<file path="src/rtl/pic_priority_engine.sv">
// pic_priority_engine: clocked 8259-style priority resolver with IRR/ISR, rotating priority and INTA handshake.
// Optional macro PIC_SPECIAL_MASK_EN adds special_mask (nested check against isr & ~imr).
module pic_priority_engine #(
   parameter  int NUM_IRQ     = 8,
   parameter  int SPURIOUS_ID = NUM_IRQ - 1,
   localparam int ID_W        = $clog2(NUM_IRQ)
) (
   input  logic               clk,
   input  logic               rst_n,
   input  logic [NUM_IRQ-1:0] irq_in,
   input  logic               level_mode,
   input  logic [NUM_IRQ-1:0] imr,
   input  logic               auto_eoi,
   input  logic               rotate_on_eoi,
   input  logic               int_ack,
   input  logic               eoi,
   input  logic               eoi_specific,
   input  logic [ID_W-1:0]    eoi_id,
   input  logic               set_prio,
   input  logic [ID_W-1:0]    set_prio_id,
   output logic               int_req,
   output logic [ID_W-1:0]    int_id,
   output logic               int_id_valid,
   output logic               spurious,
   output logic [NUM_IRQ-1:0] irr,
   output logic [NUM_IRQ-1:0] isr
`ifdef PIC_SPECIAL_MASK_EN
   ,
   input  logic               special_mask
`endif
);

   typedef enum logic [1:0] {IDLE, PEND, GRANT} state_t;

   state_t             state, state_nxt;
   logic [NUM_IRQ-1:0] irq_q;
   logic [ID_W-1:0]    prio_base, base_nxt;
   logic [NUM_IRQ-1:0] req_vec, isr_cmp;
   logic [ID_W:0]      cand_rank, isr_rank, eoi_rank;
   logic [ID_W-1:0]    cand_id, eoi_top;
   logic               cand_valid, ack_grant, ack_spur;
   logic [NUM_IRQ-1:0] grant_hot, irr_set, irr_clr, isr_set, isr_clr;

   // Channel at priority offset 'off' from base, wrapping modulo NUM_IRQ.
   function automatic logic [ID_W-1:0] rot_idx(input logic [ID_W-1:0] base, input logic [ID_W:0] off);
      logic [ID_W+1:0] s;
      s = {2'b00, base} + {1'b0, off};
      if (s >= (ID_W+2)'(NUM_IRQ)) s = s - (ID_W+2)'(NUM_IRQ);
      return s[ID_W-1:0];
   endfunction

   // Priority offset of the highest-priority set bit; NUM_IRQ when vec is empty.
   function automatic logic [ID_W:0] top_rank(input logic [NUM_IRQ-1:0] vec, input logic [ID_W-1:0] base);
      logic [ID_W:0] r;
      r = (ID_W+1)'(NUM_IRQ);
      for (int i = NUM_IRQ - 1; i >= 0; i--)
         if (vec[rot_idx(base, (ID_W+1)'(i))]) r = (ID_W+1)'(i);
      return r;
   endfunction

   function automatic logic [ID_W-1:0] next_id(input logic [ID_W-1:0] x);
      if (int'(x) >= NUM_IRQ - 1) return '0;
      return x + 1'b1;
   endfunction

   assign req_vec = irr & ~imr;
`ifdef PIC_SPECIAL_MASK_EN
   assign isr_cmp = special_mask ? (isr & ~imr) : isr;
`else
   assign isr_cmp = isr;
`endif

   assign cand_rank  = top_rank(req_vec, prio_base);
   assign isr_rank   = top_rank(isr_cmp, prio_base);
   assign eoi_rank   = top_rank(isr, prio_base);
   assign cand_id    = rot_idx(prio_base, cand_rank);
   assign eoi_top    = rot_idx(prio_base, eoi_rank);
   // An empty isr_cmp ranks as NUM_IRQ, so this also covers the isr == 0 case.
   assign cand_valid = cand_rank < isr_rank;
   assign ack_grant  = int_ack && (state == PEND) && cand_valid;
   assign ack_spur   = int_ack && !ack_grant;

   always_ff @(posedge clk or negedge rst_n) begin
      if (!rst_n) state <= IDLE;
      else        state <= state_nxt;
   end

   always_comb begin
      state_nxt = state;
      case (state)
         IDLE:    if (cand_valid) state_nxt = PEND;
         PEND: begin
            if (ack_grant)        state_nxt = GRANT;
            else if (!cand_valid) state_nxt = IDLE;
         end
         GRANT:   state_nxt = IDLE;
         default: state_nxt = IDLE;
      endcase
   end

   always_comb begin
      grant_hot = ack_grant ? (NUM_IRQ'(1) << cand_id) : '0;
      irr_set   = level_mode ? irq_in : (irq_in & ~irq_q);
      irr_clr   = (level_mode ? ~irq_in : '0) | grant_hot;
      isr_set   = auto_eoi ? '0 : grant_hot;
      isr_clr   = '0;
      // Out-of-range eoi_id shifts the one-hot past the top bit, so it clears nothing.
      if (eoi) begin
         if (eoi_specific)                      isr_clr = NUM_IRQ'(1) << eoi_id;
         else if (isr != '0)                    isr_clr = NUM_IRQ'(1) << eoi_top;
      end
      base_nxt = prio_base;
      if (set_prio)                                          base_nxt = next_id(set_prio_id);
      else if (eoi && !eoi_specific && rotate_on_eoi && isr != '0) base_nxt = next_id(eoi_top);
      else if (ack_grant && auto_eoi && rotate_on_eoi)       base_nxt = next_id(cand_id);
   end

   // Set terms are OR-ed in after clears so a same-cycle set always wins.
   always_ff @(posedge clk or negedge rst_n) begin
      if (!rst_n) begin
         int_req      <= 1'b0;
         int_id       <= '0;
         int_id_valid <= 1'b0;
         spurious     <= 1'b0;
         irr          <= '0;
         isr          <= '0;
         irq_q        <= '0;
         prio_base    <= '0;
      end else begin
         int_req      <= (state_nxt == PEND);
         int_id_valid <= int_ack;
         spurious     <= ack_spur;
         if (ack_grant)     int_id <= cand_id;
         else if (ack_spur) int_id <= ID_W'(SPURIOUS_ID);
         irr          <= (irr & ~irr_clr) | irr_set;
         isr          <= (isr & ~isr_clr) | isr_set;
         irq_q        <= irq_in;
         prio_base    <= base_nxt;
      end
   end

endmodule

</file>
<file path="config.mk">
export PLATFORM = ihp-sg13g2
export DESIGN_NAME = pic_priority_engine
export DESIGN_NICKNAME = d
export VERILOG_FILES = /design/src/rtl/pic_priority_engine.sv
export SDC_FILE = /design/constraint.sdc
export NUM_CORES = 1
export LEC_CHECK = 0
export BUFFER_PORTS_ARGS = -buffer_cell sg13g2_buf_1
export CELL_PAD_IN_SITES_DETAIL_PLACEMENT = 1
export CELL_PAD_IN_SITES_GLOBAL_PLACEMENT = 1
export CORE_MARGIN = 35
export CORE_UTILIZATION = 40
export CTS_CLUSTER_DIAMETER = 50
export DETAILED_ROUTE_END_ITERATION = 6
export PLACE_DENSITY_LB_ADDON = 0.1
export SYNTH_ARGS = -nofsm -noshare
export SYNTH_HDL_FRONTEND = slang
export SYNTH_SLANG_ARGS = --single-unit
</file>
<file path="constraint.sdc">
create_clock -name clk -period 2.7 [get_ports clk]
set_clock_uncertainty 0.2 [all_clocks]
set_input_delay 0.135 -clock clk [delete_from_list [all_inputs] [get_ports clk]]
set_output_delay 0.135 -clock clk [all_outputs]
set_load 0.02 [all_outputs]
</file>
### Yosys cells after proc, flatten, opt, wreduce, memory -nomap -nowiden

Cells that the tools add are included.
W data, S select, Z words.

| cells by class | value |
|---|---|
| shifts and indexed selects | 3 |
| add/subtract/negate cells | 22 |
| $lt $le $gt $ge | 22 |
| multiplexer cells | 89 |
| reductions and logical operators | 14 |
| equal/unequal tests | 2 |
| bitwise logic cells | 12 |

Operators with widths:

| kind | count |
|---|---|
| $mux W4 | 16 |
| $mux W3 | 21 |
| $mux W8 | 7 |
| $bmux W1 S3 | 16 |
| $not A8 Y8 | 5 |
| $and A8 B8 Y8 | 4 |
| $lt A3 B4 Y1 const B | 8 |
| $sub A3 B1 Y3 const B | 10 |
| $ge A4 B4 Y1 const B | 7 |
| $mux W1 | 25 |
| $or A8 B8 Y8 | 3 |
| $shl A1 B3 Y8 const A | 3 |
| $add A3 B3 Y4 const B | 4 |
| $add A3 B4 Y5 | 2 |
| $ge A5 B4 Y1 const B | 2 |
| $add A3 B1 Y3 const B | 3 |
| $ge A3 B3 Y1 const B | 3 |
| $add A3 B2 Y4 const B | 2 |
| $logic_and A1 B1 Y1 | 8 |
| $reduce_bool A8 Y1 | 1 |
| $mux W2 | 3 |
| $add A3 B1 Y4 const B | 1 |
| $eq A2 B1 Y1 const B | 2 |
| $ge A3 B4 Y1 const B | 1 |
| 6 further kinds | 7 |

| word-level totals | value |
|---|---|
| output and inout port bits | 22 |
| input port bits | 31 |
| register bits | 35 |

### Logic depth before layout (Yosys ltp)

Gate-level depths: netlist (run 1).

| depth | value |
|---|---|
| depth after elaboration | 25 |
| depth in mapped cells | 16 |
| gate-level depth less buffers | 11 |

### Least setup slack after synthesis (run 1)

Ideal clock, no wire load.

| timing | value |
|---|---|
| kind | reg-to-reg |
| start point | register prio_base[0] |
| end point | register isr[7] |
| period minus slack after synthesis | 2147 ps |
| setup slack | 553 ps |
| library setup time | 117 ps |
| stages on the path, launching flop included | 16 |
| path buffers | 4 |
| data arrival time | 1831 ps |
| cell sequence | dfrbpq_1 buf_16 and2_2 xnor2_1 buf_8 mux2_1 nor3_1 nand2b_1 mux2_1 or3_1 nand4_1 buf_4 inv_4 and2_1 buf_4 a21o_1 |

| between the ends | value |
|---|---|
| cells in the longest elaborated chain, start to end | 23 |

RTL lines:

| item | line | source |
|---|---|---|
| from (decl) | 37 | `logic [ID_W-1:0] prio_base, base_nxt;` |
| from (signal assigned) | 138 | `prio_base <= base_nxt;` |
| $add A3 B3 Y4 | 47 | `s = {2'b00, base} + {1'b0, off};` |
| $ge A4 B4 Y1 / $sub A3 B1 Y3 (equally long branches) | 48 | `if (s >= (ID_W+2)'(NUM_IRQ)) s = s - (ID_W+2)'(NUM_IRQ);` |
| $mux W3 | 48 |  |
| $bmux W1 S3 | 57 | `if (vec[rot_idx(base, (ID_W+1)'(i))]) r = (ID_W+1)'(i);` |
| $mux W1 (implied by the code) | 57 |  |
| $mux W4 (8 in series) | 57 |  |
| $add A3 B4 Y5 | 47 |  |
| $ge A5 B4 Y1 / $sub A3 B1 Y3 (equally long branches) | 48 |  |
| $mux W3 | 48 |  |
| $shl A1 B3 Y8 | 110 | `else if (isr != '0) isr_clr = NUM_IRQ'(1) << eoi_top;` |
| $mux W8 | 110 |  |
| $mux W8 | 109 | `if (eoi_specific) isr_clr = NUM_IRQ'(1) << eoi_id;` |
| $mux W8 | 108 | `if (eoi) begin` |
| $not A8 Y8 | 136 | `isr <= (isr & ~isr_clr) \| isr_set;` |
| $and A8 B8 Y8 | 136 |  |
| $or A8 B8 Y8 * | 136 |  |
| to (signal assigned) | 136 |  |
| to (decl) | 26 | `output logic [NUM_IRQ-1:0] isr` |

Mark *: on every way between the ends. The rest lies on a longest branch, timed or not. The select of a mux whose other input is x is not followed.
A chain may end at the register's enable or synchronous reset.

### Worst setup path in the final report (run 1)

| timing | value |
|---|---|
| start point | register prio_base[2] |
| end point | register isr[7] |

The elaborated chain is that of the path after synthesis.

==> load_flow_metrics.sql, run 1 <==
INSERT INTO impl_metrics (metric_group, metric, value, unit) VALUES
('run_status', 'outcome', 'completed', ''),
('placed_design', 'globalplace.congestion', '0.502', ''),
('placed_design', 'port_buffers', '52', ''),
('floorplan', 'die_height', '196', 'um'),
('logic_synthesis', 'synth_compound_gate_area_share', '13.1', '%'),
('global_route', 'grt_pass1_vias', '3657', ''),
('drt', 'routedWlPerCell', '33.6', 'um'),
('finish', 'flow.area_growth_from_synthesis', '11.6', '%'),
('global_route', 'grt_usage', '5.88', '%'),
('cts', 'clock_network_latency_to_the_later_pin_of_the_worst_skew_pair', '0.23', 'ns'),
('min_path', 'min-delay-path-class', 'in2reg', ''),
('logic_synthesis', 'synth_comb_area_leader', 'multiplexers', ''),
('drt', 'route.vias.total', '3388', ''),
('logic_synthesis', 'postSynthRegisterBits', '34', ''),
('critical_path', 'crit_chain', 'buf_8 -> mux2_1 -> mux4_1 -> or2_1 -> nor4_2 -> nor3_1 -> a221oi_1 -> or3_1 -> nand4_1 -> buf_2 -> inv_4 -> and2_2 -> a21o_1', ''),
('floorplan', 'fp.dieArea', '38500', 'um^2'),
('logic_synthesis', 'yosysUniqueCellTypes', '39', ''),
('sta', 'timing.slew.headroom', '87.6', '%'),
('sta', 'maxSlewViolCount', '0', ''),
('critical_path', 'worst-path-max-fanout', '8', ''),
('cts', 'max-clock-path-buffers', '2', ''),
('logic_synthesis', 'synth_top_area_cell', 'dfrbpq_1', ''),
('critical_path', 'worst_setup_start_kind', 'register', ''),
('critical_path', 'slowest_stage', 'dfrbpq_2', ''),
('logic_synthesis', 'ys_warnings', '1', ''),
('placed_design', 'dpl-instance-area', '6700', 'um^2'),
('sta', 'hold_violations', '0', ''),
('sta', 'highest_clock_rate', '395', 'MHz'),
('logic_synthesis', 'synthSimpleGateAreaFrac', '23.1', '%'),
('cts', 'cts_h_tree_depth', '3', ''),
('floorplan', 'die_w', '196', 'um'),
('logic_synthesis', 'synth_top_cells_by_area', 'dfrbpq_1, mux4_1, mux2_1', ''),
('finish', 'n_antenna_cell', '0', ''),
('drt', 'wl', '17.1', 'mm'),
('run', 'cap_violations', '0', ''),
('logic_synthesis', 'synthesis.instances', '404', ''),
('floorplan', 'design.portCount', '53', ''),
('sta', 'rsz_0062_raised_after_global_routing', 'false', ''),
('placed_design', 'detailed_place_hpwl', '13.9', 'mm'),
('floorplan', 'floorplan.rows', '32', ''),
('cts', 'cts_tree', 'done', ''),
('global_route', 'sum_of_overflow_across_all_layers_after_global_routing', '0', ''),
('drt', 'antenna_violating_nets_post_route', '0', ''),
('floorplan', 'tap-cell-count', '0', ''),
('logic_synthesis', 'synth_top_area_share', '26.1', '%'),
('logic_synthesis', 'synth_most_common_cell', 'o21ai_1', ''),
('critical_path', 'cp_slowest_stage_delay', '0.26', 'ns'),
('sta', 'time_the_final_worst_path_needs_with_i_o_delays_and_setup', '2.53', 'ns'),
('floorplan', 'core-area', '15300', 'um^2'),
('critical_path', 'critPathKind', 'reg2reg', ''),
('cts', 'cts.reportedPaths.clkPinSlew', '0.04', 'ns'),
('sta', 'whs', '0.0114', 'ns'),
('drt', 'detailedRoute.firstIterationViolations', '172', ''),
('logic_synthesis', 'syn_area_per_cell', '15.8', 'um^2'),
('drt', 'pre_repair_dr_iteration_count', '4', ''),
('global_route', 'grt_first_pass_wirelength', '26.2', 'mm'),
('drt', 'drc_errors', '0', ''),
('global_route', 'grt_max_degree', '9', ''),
('drt', 'avgViaCountPerCell', '6.67', ''),
('logic_synthesis', 'synth.net_count', '435', ''),
('finish', 'post-route-cell-area', '7120', 'um^2'),
('critical_path', 'cp_data_required_time', '2.61', 'ns'),
('sta', 'drv_fanout', '0', ''),
('logic_synthesis', 'ys_top_cells_by_count', 'o21ai_1, dfrbpq_1, mux2_1, nand2b_1, mux4_1', ''),
('logic_synthesis', 'yosys-mux-area-fraction', '24.4', '%'),
('logic_synthesis', 'synthesis.area', '6380', 'um^2'),
('logic_synthesis', 'yosys_most_used_dff', 'dfrbpq_1', ''),
('sta', 'final.setup.tns', '0', 'ns'),
('logic_synthesis', 'yosys.area_share.xor_xnor', '2.96', '%'),
('critical_path', 'crit_path_end_kind', 'register', ''),
('cts', 'tritoncts_num_sinks', '34', ''),
('finish', 'drive_gt1_share', '7.48', '%'),
('sta', 'finalSetupViolCount', '0', ''),
('finish', 'nets', '535', ''),
('sta', 'worst_slew_pin_slew', '0.311', 'ns'),
('floorplan', 'initial_utilization', '41.8', '%'),
('logic_synthesis', 'synth.yosys.seq_area_share', '26.1', '%'),
('sta', 'layout_worst_path_cycle_share', '93.9', '%'),
('cts', 'clock_tree.root_cell', 'buf_4', ''),
('critical_path', 'arrival', '2.45', 'ns'),
('cts', 'cts_inserted_buffers', '9', ''),
('global_route', 'grt_antenna_before_repair', '0', '');
[per-layer routing]
| layer | wire length (um) | vias up | GRT usage [%] |
|---|---|---|---|
| Metal3 | 7010 | 74 | 8.73 |
| Metal5 | 0 | - | 0 |
| Metal1 | - | 1723 | - |
| Metal4 | 470 | 0 | 0.377 |
| Metal2 | 9580 | 1591 | 15.1 |
[layout make-up]
class                      count  area, um^2
clock inverter                 6        32.7
clock buffer                   9         131
inverter                      26         163
sequential                    34        1670
multi-input combinational    311        4060
fill                        1095        8150
timing repair buffer         122        1070
[critical path: cells and delay by family, from the launching register on]
family | cells | cell delay, ns
simple gates | 6 | 0.87
mux | 2 | 0.46
buf+inv | 3 | 0.31
compound gates | 2 | 0.31
flops | 1 | 0.26
[per-stage QoR]
step           util [%]  std cells  setup slack (ns)
3_3_place_gp       43.9        474            0.0748
4_1_cts            46.3        502         0.0000748
2_1_floorplan         -        404             0.553
6_report           46.6        508             0.166
5_1_grt            46.6        508            0.0139
3_5_place_dp       43.9        474            0.0139
[state kept, by name, indices dropped and copies added, names as in the netlist]
signal        count
isr               8
irr               8
prio_base         3
irq_q             8
state             2
spurious          1
int_id_valid      1
int_id            3
[cell families (layout without fill, tap and decap cells)]
kind of cell / after synthesis / in the layout
buffers and inverters: 59 / 163
AND/OR/NAND/NOR: 159 / 159
XOR/XNOR: 13 / 13
multiplexers: 56 / 56
flip-flops: 34 / 34
AO/OA/AOI/OAI: 83 / 83
[repair_timing]
item | CTS | global route
gates resized for setup | 0 | 6
hold endpoints to repair | 24 | 0
setup buffers | 2 | 6
hold buffers | 11 | 0
setup endpoints to repair | 3 | 20
pin swaps | 1 | 2
[path summary, 6_finish.rpt]
kind,slack [ns],start,cells after the start,to
worst max-delay path,0.17,prio_base[2],13,isr[7]
worst min-delay path,0.01,level_mode,3,irr[6]
worst max register to register,0.17,prio_base[2],13,isr[7]
worst min register to register,0.10,int_id[2],2,int_id[2]
max in group asynchronous,1.69,rst_n,3,irr[2]
min in group asynchronous,0.07,rst_n,1,prio_base[2]
[layout by cell type (no fill, tap or decap), types with 2 or more instances in the layout]
master	count
buf_1	96
o21ai_1	36
dfrbpq_1	33
nand2b_1	28
mux2_1	28
inv_1	28
mux4_1	27
nor2_1	21
nand2_1	20
nor3_1	20
a21oi_1	20
nor2b_1	17
a21o_1	12
nand3_1	11
a22oi_1	11
buf_4	11
dlygate4sd3_1	11
buf_2	10
xnor2_1	9
nand4_1	7
nor4_1	7
or2_1	6
and2_1	5
xor2_1	4
a221oi_1	4
nor4_2	3
nand3b_1	3
buf_8	3
inv_2	2
and2_2	2
nor2_2	2
and4_1	2
or3_1	2
Power of run 1 is left out: the tool's default activity adds up to more than one toggle a clock period on the data nets, which glitch-free logic cannot reach.
==> inputs of run 2 (changes only) <==
Settings changed: BUFFER_PORTS_ARGS -buffer_cell sg13g2_buf_1 to default, DONT_BUFFER_PORTS from default to 1.
==> run 2 against run 1 <==
  * Global-route usage fell by 0.26 points
  * First-iteration DRC count shrank 37%
  * Non-clock buffer count decreased by 35
  * Cell count is 6.9% lower
  * Routed wire length shrank 2.0%
  * Register-to-register slack lost 0.07 ns
  * Sequential cell count did not move
  * Sequential share of layout area rose by 0.55 points
==> load_flow_metrics.sql, run 2 (same netlist as run 1, synthesis figures left out) <==
INSERT INTO impl_metrics (metric_group, metric, value, unit) VALUES
('sta', 'finalSetupViolCount', '0', ''),
('cts', 'clock_network_latency_to_the_later_pin_of_the_worst_skew_pair', '0.23', 'ns'),
('drt', 'routedWlPerCell', '35.3', 'um'),
('cts', 'clock_tree.root_cell', 'buf_4', ''),
('floorplan', 'core-area', '15300', 'um^2'),
('placed_design', 'dp_slack', '0.0985', 'ns'),
('global_route', 'sum_of_overflow_across_all_layers_after_global_routing', '0', ''),
('cts', 'cts_inserted_buffers', '9', ''),
('cts', 'cts_tree', 'done', ''),
('finish', 'regArea', '1670', 'um^2'),
('critical_path', 'cp_num_cells', '13', ''),
('cts', 'cts_h_tree_depth', '3', ''),
('floorplan', 'die_w', '196', 'um'),
('critical_path', 'cp_data_required_time', '2.61', 'ns'),
('global_route', 'grtUsagemetal4', '0.0222', '%'),
('critical_path', 'arrival', '2.51', 'ns'),
('min_path', 'worst_hold_endpoint', 'isr[0]', ''),
('drt', 'route.vias.total', '3248', ''),
('critical_path', 'reg2reg_setup_slack', '0.1', 'ns'),
('finish', 'reg_top3', 'irq_q (8), irr (8), isr (8)', ''),
('finish', 'num-fill-cells', '1066', ''),
('finish', 'flow.area_growth_from_synthesis', '9.15', '%'),
('global_route', 'grt_usage', '5.62', '%'),
('drt', 'avgViaCountPerCell', '6.87', ''),
('sta', 'maxSlewViolCount', '0', ''),
('min_path', 'min-delay-path-class', 'in2reg', ''),
('sta', 'time_the_final_worst_path_needs_with_i_o_delays_and_setup', '2.60', 'ns'),
('sta', 'layout_worst_path_cycle_share', '96.4', '%'),
('cts', 'cts.reportedPaths.clkPinSlew', '0.05', 'ns'),
('global_route', 'globalRoute.busiestLayer', 'Metal2', ''),
('critical_path', 'critical-path-top-delay-family', 'simple AND/OR/NAND/NOR gates', ''),
('critical_path', 'critPathKind', 'reg2reg', ''),
('drt', 'pre_repair_dr_iteration_count', '4', ''),
('global_route', 'grt_pass1_vias', '3441', ''),
('critical_path', 'worst_r2r_startpoint', 'prio_base[2]', ''),
('sta', 'highest_clock_rate', '384', 'MHz'),
('sta', 'worst_slew_pin_slew', '0.277', 'ns'),
('placed_design', 'detailed_place_hpwl', '13.2', 'mm'),
('finish', 'layout_commonest_cell', 'buf_1', ''),
('sta', 'hold_violations', '0', ''),
('critical_path', 'crit_chain', 'buf_4 -> mux2_1 -> mux4_1 -> or2_1 -> nor4_2 -> nor3_1 -> a221oi_1 -> or3_1 -> nand4_1 -> buf_2 -> inv_4 -> and2_2 -> a21o_1', ''),
('floorplan', 'die_height', '196', 'um'),
('sta', 'drv_fanout', '0', ''),
('finish', 'drive_gt1_share', '7.82', '%'),
('finish', 'mostFrequentLayoutCells', 'buf_1, o21ai_1, dfrbpq_1, inv_1', ''),
('sta', 'final_critical_path_setup_slack', '0.0985', 'ns'),
('finish', 'multi_input_area', '4060', 'um^2'),
('finish', 'nets', '500', ''),
('drt', 'wl', '16.7', 'mm'),
('min_path', 'min-delay-start', 'eoi', ''),
('drt', 'detailedRoute.firstIterationViolations', '109', ''),
('floorplan', 'fp.dieArea', '38500', 'um^2'),
('finish', 'n_antenna_cell', '0', ''),
('placed_design', 'port_buffers', '0', ''),
('critical_path', 'crit_path_end_kind', 'register', ''),
('critical_path', 'worst_reg_to_reg_cells', '13', ''),
('cts', 'max-clock-path-buffers', '2', ''),
('min_path', 'hold_path_depth', '4', ''),
('floorplan', 'tap-cell-count', '0', ''),
('cts', 'tritoncts_num_sinks', '34', ''),
('critical_path', 'cp_num_buf_inv', '3', ''),
('global_route', 'grt_util_metal3', '8.68', '%'),
('floorplan', 'floorplan.rows', '32', ''),
('critical_path', 'crit-reg2reg-capture', 'isr[5]', ''),
('global_route', 'groute.layer.metal2.usage', '14.3', '%'),
('drt', 'antenna_violating_nets_post_route', '0', ''),
('run', 'cap_violations', '0', ''),
('global_route', 'grt_max_degree', '35', ''),
('sta', 'timing.slew.headroom', '89.0', '%'),
('floorplan', 'initial_utilization', '41.8', '%'),
('drt', 'drc_errors', '0', ''),
('critical_path', 'slowest_stage', 'dfrbpq_1', ''),
('placed_design', 'globalplace.congestion', '0.506', ''),
('run_status', 'outcome', 'completed', ''),
('critical_path', 'cp_slowest_stage_delay', '0.27', 'ns'),
('global_route', 'grt_antenna_before_repair', '0', ''),
('critical_path', 'worst_setup_start_kind', 'register', ''),
('critical_path', 'worst-path-max-fanout', '8', ''),
('global_route', 'grt_first_pass_wirelength', '25.2', 'mm'),
('floorplan', 'design.portCount', '53', '');
[run 2: changes by cell type in the layout (fill, tap and decap cells not counted)]
cell,delta
and2_1,-1
and2_2,+1
buf_1,-45
buf_2,-2
buf_4,+1
buf_8,-1
dfrbpq_1,-1
dfrbpq_2,+1
dlygate4sd3_1,+12
inv_1,+1
inv_2,-1
[run 2: layout make-up]
class | instances | area share [%]
timing repair buffer | 87 | 13.0
multi-input combinational | 311 | 58.3
clock buffer | 9 | 1.88
sequential | 34 | 24.0
clock inverter | 6 | 0.469
inverter | 26 | 2.32
[run 2: worst min-delay path: cells and delay by family]
kind | cells | cell delay (ns)
AOI/OAI and AO/OA | 3 | 0.18
and+or+nand+nor | 1 | 0.06
[run 2: what timing repair did]
action	in CTS	in global routing
hold buffers	23	0
endpoints found under the hold margin	68	0
gates resized for setup	0	8
endpoints found under the setup margin	0	15
setup buffers	0	4
[run 2: metrics by stage]
step | utilization (%) | hold slack (ns) | cell area, um^2 | instances | TNS [ns]
6_report | 45.6 | 0.000443 | 6970 | 473 | 0
5_1_grt | 45.6 | 0.00390 | 6970 | 473 | -0.0108
2_1_floorplan | - | -0.0328 | 6380 | 404 | 0
4_1_cts | 44.9 | 0.00189 | 6850 | 460 | 0
3_5_place_dp | 41.3 | -0.0319 | 6310 | 422 | 0
3_3_place_gp | 41.3 | -0.0319 | 6310 | 422 | 0
[run 2: how the worst max path moves through the flow]
stage	startpoint	endpoint	slack (ns)
floorplan	prio_base[0]	isr[7]	0.55
global route	prio_base[2]	isr[5]	-0.01
detailed placement	prio_base[2]	isr[5]	0.1
CTS	prio_base[1]	isr[5]	0.06
finish	prio_base[2]	isr[5]	0.1
global placement	prio_base[1]	prio_base[2]	0.15
[run 2: routing by layer]
layer   vias to the layer above  routed length, um
Metal1                     1649                  -
Metal2                     1549               9220
Metal3                       50               7220
Metal4                        0                277
Metal5                        -                  0
Power of run 2 is left out for the same reason.
